--- config.mk ---
export PLATFORM = ihp-sg13g2
export DESIGN_NAME = uart_report_ctrl
export DESIGN_NICKNAME = d
export VERILOG_FILES = /design/src/rtl/uart_report_ctrl_pkg.sv /design/src/rtl/uart_report_tick.sv /design/src/rtl/uart_report_ctrl.sv
export SDC_FILE = /design/constraint.sdc
export NUM_CORES = 1
export LEC_CHECK = 0
export ABC_CLOCK_PERIOD_IN_PS = 1300
export BUFFER_PORTS_ARGS = -buffer_cell sg13g2_buf_2
export CORE_UTILIZATION = 46
export CTS_CLUSTER_DIAMETER = 30
export DETAILED_ROUTE_END_ITERATION = 10
export PLACE_DENSITY = 0.91
export SYNTH_ARGS = -nofsm -noshare
export SYNTH_HDL_FRONTEND = slang
export SYNTH_SLANG_ARGS = --single-unit
--- constraint.sdc ---
create_clock -name clk -period 1.3 [get_ports clk]
set_input_delay 0.195 -clock clk [delete_from_list [all_inputs] [get_ports clk]]
set_output_delay 0.195 -clock clk [all_outputs]
set_load 0.005 [all_outputs]
--- src/rtl/uart_report_ctrl_pkg.sv ---
// Shared definitions for the coin-count report streamer: FSM encoding,
// default message length and the ASCII control characters used by the ROM.
package uart_report_ctrl_pkg;

   typedef enum logic [1:0] {
      ST_IDLE  = 2'd0,
      ST_SNAP  = 2'd1,
      ST_FETCH = 2'd2,
      ST_SEND  = 2'd3
   } state_e;

   localparam int unsigned MSG_LEN_DEF = 42;

   localparam logic [7:0] ASCII_SP = 8'h20;
   localparam logic [7:0] ASCII_LF = 8'h0A;
   localparam logic [7:0] ASCII_CR = 8'h0D;

   // Number of clock cycles in one auto-report period.
   function automatic int unsigned tick_top(input int unsigned clk_hz,
                                            input int unsigned period_ms);
      return clk_hz / 1000 * period_ms;
   endfunction

endpackage

--- src/rtl/uart_report_tick.sv ---
// Periodic request generator for the auto-report mode; only instantiated
// when UART_REPORT_AUTO_EN is defined.
module uart_report_tick
   import uart_report_ctrl_pkg::*;
#(
   parameter int unsigned CLK_HZ    = 100_000_000,
   parameter int unsigned PERIOD_MS = 1000
) (
   input  logic clk,
   input  logic rst_n,
   output logic tick_o
);

   localparam int unsigned TOP   = tick_top(CLK_HZ, PERIOD_MS);
   localparam int          CNT_W = (TOP > 1) ? $clog2(TOP) : 1;

   logic [CNT_W-1:0] cnt_q;
   logic             wrap;

   assign wrap   = (cnt_q == CNT_W'(TOP - 1));
   assign tick_o = wrap;

   always_ff @(posedge clk or negedge rst_n) begin
      if (!rst_n) begin
         cnt_q <= '0;
      end else if (wrap) begin
         cnt_q <= '0;
      end else begin
         cnt_q <= cnt_q + 1'b1;
      end
   end

endmodule

--- src/rtl/uart_report_ctrl.sv ---
// Streams the coin-count report from the report ROM into the UART TX.
// Define UART_REPORT_AUTO_EN to add a periodic internal report request.
//
//  state | meaning
//  IDLE  | waiting for a request (external, auto tick or pending)
//  SNAP  | snap pulse out, frozen counts settle into the ROM
//  FETCH | latch ROM byte into tx_data, raise tx_valid
//  SEND  | hold byte until TX accepts it
module uart_report_ctrl
   import uart_report_ctrl_pkg::*;
#(
   parameter int unsigned MSG_LEN   = MSG_LEN_DEF,
   parameter int unsigned ADDR_W    = 6,
   parameter int unsigned CLK_HZ    = 100_000_000,
   parameter int unsigned PERIOD_MS = 1000
) (
   input  logic        clk,
   input  logic        rst_n,
   input  logic        report_req_i,
   output logic [31:0] rom_addr_o,
   input  logic [7:0]  rom_data_i,
   output logic        snap_o,
   output logic [7:0]  tx_data_o,
   output logic        tx_valid_o,
   input  logic        tx_ready_i,
   output logic        busy_o,
   output logic        done_o
);

   if ((64'd1 << ADDR_W) < 64'(MSG_LEN)) begin : g_bad_addr_w
      $error("ADDR_W too narrow for MSG_LEN");
   end
   if (CLK_HZ < 1000 || PERIOD_MS == 0) begin : g_bad_period
      $error("CLK_HZ must be at least 1 kHz and PERIOD_MS non-zero");
   end

   state_e            state_q;
   logic [ADDR_W-1:0] addr_q;
   logic              pending_q;
   logic              snap_q;
   logic              busy_q;
   logic              done_q;
   logic              tx_valid_q;
   logic [7:0]        tx_data_q;

   logic auto_req;
   logic req_any;
   logic xfer;
   logic last;

`ifdef UART_REPORT_AUTO_EN
   uart_report_tick #(
      .CLK_HZ    (CLK_HZ),
      .PERIOD_MS (PERIOD_MS)
   ) u_tick (
      .clk    (clk),
      .rst_n  (rst_n),
      .tick_o (auto_req)
   );
`else
   assign auto_req = 1'b0;
`endif

   assign req_any = report_req_i | auto_req;
   assign xfer    = tx_valid_q & tx_ready_i;
   assign last    = (addr_q == ADDR_W'(MSG_LEN - 1));

   always_ff @(posedge clk or negedge rst_n) begin
      if (!rst_n) begin
         state_q    <= ST_IDLE;
         addr_q     <= '0;
         pending_q  <= 1'b0;
         snap_q     <= 1'b0;
         busy_q     <= 1'b0;
         done_q     <= 1'b0;
         tx_valid_q <= 1'b0;
         tx_data_q  <= '0;
      end else begin
         snap_q <= 1'b0;
         done_q <= 1'b0;
         // Requests outside IDLE (including the done cycle's SEND) are held one deep.
         if (req_any && state_q != ST_IDLE) begin
            pending_q <= 1'b1;
         end
         case (state_q)
            ST_IDLE: begin
               if (req_any || pending_q) begin
                  snap_q    <= 1'b1;
                  addr_q    <= '0;
                  pending_q <= 1'b0;
                  busy_q    <= 1'b1;
                  state_q   <= ST_SNAP;
               end
            end
            ST_SNAP: begin
               state_q <= ST_FETCH;
            end
            ST_FETCH: begin
               tx_data_q  <= rom_data_i;
               tx_valid_q <= 1'b1;
               state_q    <= ST_SEND;
            end
            ST_SEND: begin
               if (xfer) begin
                  tx_valid_q <= 1'b0;
                  if (last) begin
                     done_q  <= 1'b1;
                     busy_q  <= 1'b0;
                     addr_q  <= '0;
                     state_q <= ST_IDLE;
                  end else begin
                     addr_q  <= addr_q + 1'b1;
                     state_q <= ST_FETCH;
                  end
               end
            end
            default: begin
               state_q <= ST_IDLE;
            end
         endcase
      end
   end

   assign rom_addr_o = {{(32 - ADDR_W){1'b0}}, addr_q};
   assign snap_o     = snap_q;
   assign tx_data_o  = tx_data_q;
   assign tx_valid_o = tx_valid_q;
   assign busy_o     = busy_q;
   assign done_o     = done_q;

endmodule

==> impl_summary.log, run 1 <==
[metrics] result of the run: complete, no violations
[metrics] synth-to-layout area growth: 18.8%
[metrics] maximum vdd drop: 0.00186 V
[metrics] setup violation total in the final timing report: 0
[metrics] floorplan core area: 3800 sq um
[metrics] Metal2 wire length: 2160 microns
[metrics] fraction of the yosys area taken by sequential cells: 0.559
[metrics] crit path kind: flop to flop
[metrics] post-synth top area share: 0.559
[metrics] crit-path leading delay family: simple AND/OR/NAND/NOR gates
[metrics] total gr overflow: 0
[metrics] vertical die dimension: 98.2 microns
[metrics] remaining antenna violation count after routing: 0
[metrics] leakage power total: 110 nW
[metrics] Slew Limit Fails: 0
[metrics] Post-CTS Hold Buffers: 0
[metrics] synthesized flop and latch total: 21
[metrics] detailed-route via count: 781
[metrics] share of total power consumed by net switching: 0.148
[metrics] tap cells: 0
[metrics] Post-Route Utilization: 0.575
[metrics] cts bufs inserted: 5
[metrics] die area: 9650 sq um
[metrics] main area contributors after synthesis: sg13g2_dfrbpq_1 (56%), sg13g2_buf_1 (10%), sg13g2_mux2_1 (7.9%)
[metrics] initial cell density of the core: 0.484
[metrics] Clock Sink Count: 21
[metrics] Final Net Count: 157
[metrics] Worst EP required: 1.37 ns
[metrics] number of max-fanout violations in the final report: 0
[metrics] routed vias/inst: 5.35
[metrics] Pint: 933 uW
[metrics] buffer and inverter count on the worst path: 0
[metrics] clock tree root buffer cell: sg13g2_buf_2
[metrics] Worst Skew: 0.0129 ns
[metrics] clock latency on the worst-skew pair: 0.20 ns
[metrics] arrival time of data at the critical path endpoint: 1.17 ns
[metrics] part of the power in the clock network: 0.203
[metrics] share of layout cells above drive strength 1: 0.253
[metrics] combinational fraction of design power: 0.031
[metrics] final worst path period need: 1.09 ns
[metrics] post-CTS resize count: 0
[metrics] number of standard cells in the layout, taps in and fillers out: 146
[metrics] max-cap violations: 0
[metrics] Cell Count Post-Placement: 138
[metrics] final total power: 1.09 mW
[metrics] largest net degree at the start of global routing: 9
[metrics] cell area after synthesis: 1840 sq um
[metrics] commonest non-fill, non-tap cells in the layout: sg13g2_buf_2 (34), sg13g2_tielo (26), sg13g2_dfrbpq_1 (21)
[metrics] drt first pass iters: 4
[metrics] vias in the first global route: 815
[metrics] worst-path cell chain: nor2b_2 > nand4_1 > o21ai_1 > nand2b_1
[metrics] post-synthesis instance total: 106
[metrics] H-tree depth: 2
[metrics] WL Metal4: 100 microns
[metrics] commonest non-fill, non-tap cell in the layout: sg13g2_buf_2
[metrics] type of the most critical hold path: input port to flop
[metrics] Metal3 Wirelength: 1520 microns
[metrics] Overall Global Routing Usage: 0.0590
[metrics] clock slew at the register clock pins of the worst setup and hold paths: 0.07 ns
[metrics] Final WS setup: 0.208 ns
[metrics] standard-cell row count: 16
[metrics] power density cells: 501 nW/um^2
[metrics] sequential cell fraction of total power: 0.766
[metrics] Buffers on Ports: 29
[metrics] antenna fix cells: 0
[metrics] top-level port count: 56
[metrics] cell accounting for the most synthesized area: sg13g2_dfrbpq_1
[metrics] wire length per cell after detailed routing: 25.9 microns
[metrics] total of warnings raised by yosys: 1
[metrics] delay of the slowest cell on the worst path: 0.31 ns
[metrics] overall die width: 98.2 microns
[metrics] unrepaired setup endpoints after global routing: no
[metrics] final hold violations: 0
[metrics] area after detailed placement: 2120 sq um
[metrics] Avg Inst Size Synth: 17.4 sq um
[metrics] final weighted congestion of routability-driven global placement: 0.522
[metrics] Placement Setup Slack: 0.253 ns
[metrics] critical path capture point type: flop
[metrics] post-route design area: 2190 sq um
[metrics] kind of launch point of the worst setup path: flop
[metrics] Total Neg Setup Slack: 0 ns
[metrics] transition time at the pin with the least slew margin: 0.318 ns
[metrics] initial drt markers: 52
[metrics] number of buffers on the longest clock path: 2
[metrics] total net switching power: 162 uW
[metrics] final routed wirelength across all metal layers: 3780 microns
[metrics] count of distinct cell types in the synthesized netlist: 23
[metrics] HPWL after DPL: 3110 microns
[metrics] wire length of the first global-routing pass: 5880 microns
[metrics] worst hold margin: 0.190 ns
[metrics] remaining max-slew budget at the tightest pin: 0.873
[metrics] crit path max-delay cell type: sg13g2_nand4_1
[metrics] share of the clock period used by the worst path: 0.840
[metrics] Setup Fix Bufs, Post-CTS: 0
[metrics] peak fanout along the critical path: 8
[metrics] clock tree from TritonCTS: done
[metrics] Max Clk Rate: 916 MHz
[metrics] antenna violations before repair: 0
[metrics] DRC Markers: 0
-- power groups by stage --
stage / Clock [mW] / Combinational [mW] / Sequential, mW
2_1_floorplan: 0 / 0.0225 / 0.855
3_3_place_gp: 0 / 0.0284 / 0.855
3_5_place_dp: 0 / 0.0296 / 0.855
4_1_cts: 0.228 / 0.0298 / 0.839
5_1_grt: 0.256 / 0.0392 / 0.836
6_report: 0.222 / 0.0336 / 0.839
-- cell families (layout without fill, tap and decap cells) --
kind of cell | after synthesis | in the layout | share of synthesized area
multiplexers | 8 | 8 | 0.0789
buffers and inverters | 29 | 44 | 0.111
AO/OA/AOI/OAI | 8 | 8 | 0.0463
XOR/XNOR | 2 | 2 | 0.0158
AND/OR/NAND/NOR | 37 | 37 | 0.184
flip-flops | 21 | 21 | 0.559
other | 1 | 26 | 0.00394
-- worst reg2reg max path, delay by kind of cell (launching register included) --
family	cells	stage delay, ns
flops	1	0.27
compound gates	1	0.16
simple gates	3	0.55
-- state kept, by name (all words and copies together), names as in the netlist --
| name | cells |
|---|---|
| tx_valid_o | 1 |
| tx_data_o | 8 |
| done_o | 1 |
| addr_q | 6 |
| pending_q | 1 |
| busy_o | 1 |
| snap_o | 1 |
| state_q | 2 |
-- cell type report --
class	instances	area (sq um)
tie cells	26	189
flip-flops and latches	21	1030
multi-input cells	55	599
clock buffers	5	45.4
inverters	3	16.3
fillers	217	1620
clock inverters	3	16.3
repair buffers	33	292
-- path summary, 6_finish.rpt --
path                                     from           end  slack [ns]  depth (start not counted)
min in group asynchronous               rst_n     addr_q[3]        0.23                          1
worst min register to register         busy_o        busy_o        0.31                          2
worst min-delay path            rom_data_i[2]  tx_data_o[2]        0.19                          2
worst max register to register      addr_q[0]        busy_o        0.21                          4
max in group asynchronous               rst_n  tx_data_o[0]        0.77                          2
worst max-delay path                addr_q[0]        busy_o        0.21                          4
-- cells in the mapped netlist --
| cell | instances |
|---|---|
| sg13g2_tielo | 1 |
| sg13g2_buf_1 | 26 |
| sg13g2_and2_1 | 2 |
| sg13g2_and4_1 | 1 |
| sg13g2_a21oi_1 | 1 |
| sg13g2_nor2_1 | 8 |
| sg13g2_nor2b_1 | 1 |
| sg13g2_mux2_1 | 8 |
| sg13g2_inv_1 | 3 |
| sg13g2_o21ai_1 | 3 |
| sg13g2_a21o_1 | 3 |
| sg13g2_nand4_1 | 6 |
| sg13g2_dfrbpq_1 | 21 |
| sg13g2_nand2b_1 | 1 |
| sg13g2_xnor2_1 | 2 |
| sg13g2_nand2_1 | 6 |
| sg13g2_a22oi_1 | 1 |
| sg13g2_nor2b_2 | 1 |
| sg13g2_nor2_2 | 2 |
| sg13g2_or2_1 | 2 |
| sg13g2_nor3_1 | 1 |
| sg13g2_or4_1 | 1 |
| sg13g2_nand3_1 | 5 |
-- layer usage --
layer	GRT usage	up-vias	share of wire
Metal5	0	-	0
Metal4	0.00363	0	0.026
Metal2	0.169	363	0.57
Metal1	-	402	-
Metal3	0.0762	16	0.40
(Power assumes the default switching activity.)
==> run 2, diff against run 1 <==
Settings changed: ABC_CLOCK_PERIOD_IN_PS 1300 to 970, CORE_UTILIZATION 46 to 42, PLACE_DENSITY 0.91 to 0.88.
Clock period 1.3 ns to 0.97 ns, I/O delays scaled along.
==> impl_summary.log, run 2 (synthesis results as in run 1) <==
[metrics] result of the run: complete, no violations
[metrics] Overall Global Routing Usage: 0.0533
[metrics] initial drt markers: 40
[metrics] maximum vdd drop: 0.00257 V
[metrics] Total Neg Setup Slack: 0 ns
[metrics] final weighted congestion of routability-driven global placement: 0.560
[metrics] wire length per cell after detailed routing: 25.1 microns
[metrics] area after detailed placement: 2140 sq um
[metrics] synth-to-layout area growth: 20.6%
[metrics] power density cells: 662 nW/um^2
[metrics] Slew Limit Fails: 0
[metrics] Worst EP required: 1.06 ns
[metrics] clock slew at the register clock pins of the worst setup and hold paths: 0.07 ns
[metrics] type of the most critical hold path: input port to flop
[metrics] sink of the worst hold path: tx_data_o[2]
[metrics] wire length of the first global-routing pass: 5780 microns
[metrics] Worst Reg-to-Reg Cells: 5
[metrics] top-level port count: 56
[metrics] cts bufs inserted: 5
[metrics] share of the clock period used by the worst path: 0.908
[metrics] Max Clk Rate: 1140 MHz
[metrics] detailed-route via count: 761
[metrics] setup violation total in the final timing report: 0
[metrics] total gr overflow: 0
[metrics] vertical die dimension: 101 microns
[metrics] routed vias/inst: 5.14
[metrics] antenna fix cells: 0
[metrics] commonest non-fill, non-tap cell in the layout: sg13g2_buf_2
[metrics] die area: 10200 sq um
[metrics] unrepaired setup endpoints after global routing: no
[metrics] Final Net Count: 159
[metrics] max-cap violations: 0
[metrics] Clock Sink Count: 21
[metrics] vias in the first global route: 840
[metrics] HPWL after DPL: 3070 microns
[metrics] final hold violations: 0
[metrics] initial cell density of the core: 0.435
[metrics] leakage power total: 134 nW
[metrics] overall die width: 101 microns
[metrics] number of max-fanout violations in the final report: 0
[metrics] standard-cell row count: 17
[metrics] Metal3 Wirelength: 1570 microns
[metrics] drt first pass iters: 4
[metrics] largest net degree at the start of global routing: 9
[metrics] startpoint of the worst-slack reg-to-reg timing path: addr_q[0]
[metrics] total area of sequential cells: 1040 sq um
[metrics] arrival time of data at the critical path endpoint: 0.97 ns
[metrics] tap cells: 0
[metrics] Hold Crit Start: rom_data_i[2]
[metrics] critical path capture point type: flop
[metrics] floorplan core area: 4230 sq um
[metrics] DRC Markers: 0
[metrics] kind of launch point of the worst setup path: flop
[metrics] H-tree depth: 2
[metrics] peak fanout along the critical path: 6
[metrics] final worst path period need: 0.881 ns
[metrics] depth of the worst hold-timing path: 2
[metrics] antenna violations before repair: 0
[metrics] remaining antenna violation count after routing: 0
[metrics] post-route design area: 2220 sq um
[metrics] share of layout cells above drive strength 1: 0.304
[metrics] Buffers on Ports: 29
[metrics] worst flop-to-flop path endpoint: busy_o
[metrics] final routed wirelength across all metal layers: 3720 microns
[metrics] commonest non-fill, non-tap cells in the layout: sg13g2_buf_2 (36), sg13g2_tielo (26), sg13g2_dfrbpq_1 (17)
[metrics] number of buffers on the longest clock path: 2
[metrics] total area of multi-input combinational cells: 606 sq um
[metrics] remaining max-slew budget at the tightest pin: 0.912
[metrics] Metal2 wire length: 2000 microns
[metrics] crit path kind: flop to flop
[metrics] Reg2Reg Setup Slack: 0.09 ns
[metrics] topmost layer with routed signal wires: Metal4
[metrics] clock tree from TritonCTS: done
[metrics] WL Metal4: 153 microns
[metrics] flip-flop count of the largest register, all copies and words added: 8
[metrics] Fillers: 252
[metrics] clock tree root buffer cell: sg13g2_buf_2
[metrics] Worst Skew: 0.00978 ns
[metrics] clock latency on the worst-skew pair: 0.20 ns
[metrics] transition time at the pin with the least slew margin: 0.221 ns
==> run 2: changes by cell type in the layout (fill, tap and decap cells not counted) <==
cell             delta
sg13g2_a21oi_1      -1
sg13g2_a21oi_2      +1
sg13g2_and4_1       -1
sg13g2_and4_2       +1
sg13g2_buf_2        +2
sg13g2_dfrbpq_1     -4
sg13g2_dfrbpq_2     +4
==> run 2: routing by layer <==
layer	vias to the layer above	GRT usage
Metal1	404	-
Metal2	332	0.145
Metal3	25	0.0767
Metal4	0	0.00142
Metal5	-	0
==> run 2: worst max-delay path by stage <==
stage          cells after the start  slack, ns  startpoint         to
2_1_floorplan                      4       0.06   addr_q[0]     busy_o
3_3_place_gp                       4       0.09  state_q[1]  addr_q[3]
3_5_place_dp                       4       0.03  state_q[0]  addr_q[3]
4_1_cts                            4      0.009  state_q[1]  addr_q[3]
5_1_grt                            4     0.0005   addr_q[1]  addr_q[5]
6_report                           5       0.09   addr_q[0]     busy_o
==> run 2: layout make-up <==
class / instances / area share
tie: 26 / 0.0850
sequential: 21 / 0.467
inverter: 3 / 0.00736
clock inverter: 3 / 0.00736
clock buffer: 5 / 0.0204
timing repair buffer: 35 / 0.140
multi-input combinational: 55 / 0.273
==> run 2: stage by stage <==
step / hold slack, ns / setup WS [ns] / util / power (mW) / std cells
after CTS: 0.126 / 0.00874 / 0.522 / 1.47 / 148
after detailed placement: 0.304 / 0.0308 / 0.507 / 1.18 / 140
final: 0.135 / 0.0893 / 0.525 / 1.47 / 148
after global placement: 0.294 / 0.0913 / 0.507 / 1.18 / 140
after global routing: 0.108 / 0.000509 / 0.525 / 1.52 / 148
after floorplan: 0.243 / 0.0603 / - / 1.18 / 131
==> run 2: critical path, stage by stage (launching register included) <==
cell and delay (ns):
sg13g2_dfrbpq_1 0.21, sg13g2_nor2b_2 0.12, sg13g2_nand4_1 0.12, sg13g2_buf_1 0.14, sg13g2_o21ai_1 0.11, sg13g2_nand2b_1 0.07
==> run 2: repair_timing <==
item / 4_1_cts / 5_1_grt
endpoints found under the setup margin: 0 / 12
resized for setup: 0 / 6
hold buffers: 0 / 0
setup buffers: 0 / 0
hold endpoints to repair: 0 / 0
==> run 2: power breakdown <==
| group | internal (mW) | switching [mW] |
|---|---|---|
| clock | 0.112 | 0.187 |
| combinational | 0.0131 | 0.0314 |
| sequential | 1.13 | 0.0000000000000000223 |
| total | 1.25 | 0.218 |
==> run 3, diff against run 2 <==
Settings changed: ABC_CLOCK_PERIOD_IN_PS 970 to 950, CAP_MARGIN set to 20, CORE_UTILIZATION 42 to 46, PLACE_DENSITY 0.88 to 0.92.
Clock period 0.97 ns to 0.95 ns, I/O delays scaled along.
==> impl_summary.log, run 3 (synthesis results as in run 1) <==
[metrics] critical path capture point type: flop
[metrics] HPWL after DPL: 3090 microns
[metrics] depth of the worst hold-timing path: 2
[metrics] antenna violations before repair: 0
[metrics] Hold Crit Start: rom_data_i[0]
[metrics] final total power: 1.50 mW
[metrics] clock latency on the worst-skew pair: 0.20 ns
[metrics] tap cells: 0
[metrics] initial drt markers: 56
[metrics] clock slew at the register clock pins of the worst setup and hold paths: 0.07 ns
[metrics] Metal2 track utilization from global routing: 0.159
[metrics] drt first pass iters: 4
[metrics] top-level port count: 56
[metrics] CP Depth: 5
[metrics] Reg2Reg Setup Slack: 0.02 ns
[metrics] power density cells: 665 nW/um^2
[metrics] Metal4 track demand over resource in global routing: 0.00985
[metrics] Metal3 capacity usage during global routing: 0.0758
[metrics] total net switching power: 224 uW
[metrics] initial cell density of the core: 0.484
[metrics] Fillers: 205
[metrics] crit path max-delay cell type: sg13g2_dfrbpq_1
[metrics] remaining antenna violation count after routing: 0
[metrics] area after detailed placement: 2160 sq um
[metrics] Slew Limit Fails: 0
[metrics] Placement Setup Slack: 0.000667 ns
[metrics] wire length per cell after detailed routing: 25.6 microns
[metrics] transition time at the pin with the least slew margin: 0.143 ns
[metrics] floorplan core area: 3800 sq um
[metrics] combinational fraction of design power: 0.030
[metrics] number of buffers on the longest clock path: 2
[metrics] number of standard cells in the layout, taps in and fillers out: 152
[metrics] clock tree from TritonCTS: done
[metrics] result of the run: complete, no violations
[metrics] share of layout cells above drive strength 1: 0.322
[metrics] final routed wirelength across all metal layers: 3900 microns
[metrics] final worst path period need: 0.929 ns
[metrics] overall die width: 98.2 microns
[metrics] worst-path cell chain: nand4_1 > buf_1 > or2_1 > nand4_1 > nand3_1
[metrics] global routing's busiest layer: Metal2
[metrics] kind of launch point of the worst setup path: flop
[metrics] share of the clock period used by the worst path: 0.978
[metrics] crit-path leading delay family: simple AND/OR/NAND/NOR gates
[metrics] final hold violations: 0
[metrics] wire length of the first global-routing pass: 5750 microns
[metrics] post-route design area: 2260 sq um
[metrics] worst flop-to-flop path endpoint: addr_q[5]
[metrics] crit path kind: flop to flop
[metrics] delay of the slowest cell on the worst path: 0.26 ns
[metrics] Clock Sink Count: 21
[metrics] vertical die dimension: 98.2 microns
[metrics] Post-Route Utilization: 0.594
[metrics] arrival time of data at the critical path endpoint: 1.00 ns
[metrics] largest net degree at the start of global routing: 9
[metrics] final weighted congestion of routability-driven global placement: 0.495
[metrics] buffer and inverter count on the worst path: 1
[metrics] antenna fix cells: 0
[metrics] max-cap violations: 0
[metrics] number of max-fanout violations in the final report: 0
[metrics] H-tree depth: 2
[metrics] maximum vdd drop: 0.00168 V
[metrics] Worst EP required: 1.02 ns
[metrics] share of total power consumed by net switching: 0.149
[metrics] Buffers on Ports: 29
[metrics] leakage power total: 108 nW
[metrics] Worst Skew: 0.00855 ns
[metrics] total gr overflow: 0
[metrics] Pint: 1.28 mW
[metrics] flip-flop count of the largest register, all copies and words added: 8
[metrics] Post-CTS Hold Buffers: 0
[metrics] remaining max-slew budget at the tightest pin: 0.943
[metrics] type of the most critical hold path: input port to flop
[metrics] routed vias/inst: 5.37
[metrics] library cell appearing most often on the critical path: sg13g2_nand4_1
[metrics] commonest non-fill, non-tap cell in the layout: sg13g2_buf_2
[metrics] Cell Count Post-Placement: 141
[metrics] part of the power in the clock network: 0.205
[metrics] Final WS setup: 0.0210 ns
[metrics] standard-cell row count: 16
[metrics] setup violation total in the final timing report: 0
[metrics] sequential cell fraction of total power: 0.765
[metrics] clock tree root buffer cell: sg13g2_buf_2
[metrics] Max Clk Rate: 1080 MHz
[metrics] vias in the first global route: 862
[metrics] peak fanout along the critical path: 6
[metrics] Worst Reg-to-Reg Cells: 5
[metrics] cts bufs inserted: 5
[metrics] sink of the worst hold path: tx_data_o[0]
[metrics] Final Net Count: 163
[metrics] die area: 9650 sq um
[metrics] detailed-route via count: 816
[metrics] synth-to-layout area growth: 22.9%
[metrics] commonest non-fill, non-tap cells in the layout: sg13g2_buf_2 (37), sg13g2_tielo (26), sg13g2_dfrbpq_1 (15)
[metrics] Overall Global Routing Usage: 0.0581
[metrics] DRC Markers: 0
[metrics] startpoint of the worst-slack reg-to-reg timing path: addr_q[1]
run 3: power groups by stage:
stage / combinational (mW) / clock [mW] / sequential (mW)
final: 0.0454 / 0.308 / 1.15
after global routing: 0.0523 / 0.345 / 1.15
after CTS: 0.0400 / 0.315 / 1.15
after detailed placement: 0.0399 / 0 / 1.17
after global placement: 0.0385 / 0 / 1.17
after floorplan: 0.0308 / 0 / 1.17
run 3: layer usage:
layer	routed length, microns	share of wire
Metal2	2180	0.56
Metal3	1460	0.37
Metal4	258	0.066
Metal5	0	0
run 3: cell type report:
type	instances	area (sq um)	share of cell area
sequential	21	1040	0.460
multi-input combinational	55	606	0.268
timing repair buffer	39	348	0.154
tie	26	189	0.0835
clock buffer	5	45.4	0.0201
clock inverter	3	16.3	0.00722
inverter	3	16.3	0.00722
run 3: worst max-delay path by stage:
stage                     from         to
floorplan            addr_q[0]     busy_o
global placement    state_q[1]  addr_q[3]
detailed placement  state_q[1]  addr_q[3]
CTS                 tx_valid_o  addr_q[3]
global route         addr_q[1]  addr_q[5]
finish               addr_q[1]  addr_q[5]
run 3: repair_timing:
item / in CTS / in global routing
pin swaps: 1 / 3
setup buffers: 1 / 2
gates resized for setup: 1 / 8
setup endpoints to repair: 2 / 5
run 3: stage by stage:
stage                      TNS, ns  hold slack [ns]
after floorplan                  0            0.240
after global placement           0            0.288
after detailed placement         0            0.294
after CTS                        0            0.124
after global routing      -0.00932            0.103
final                            0            0.131
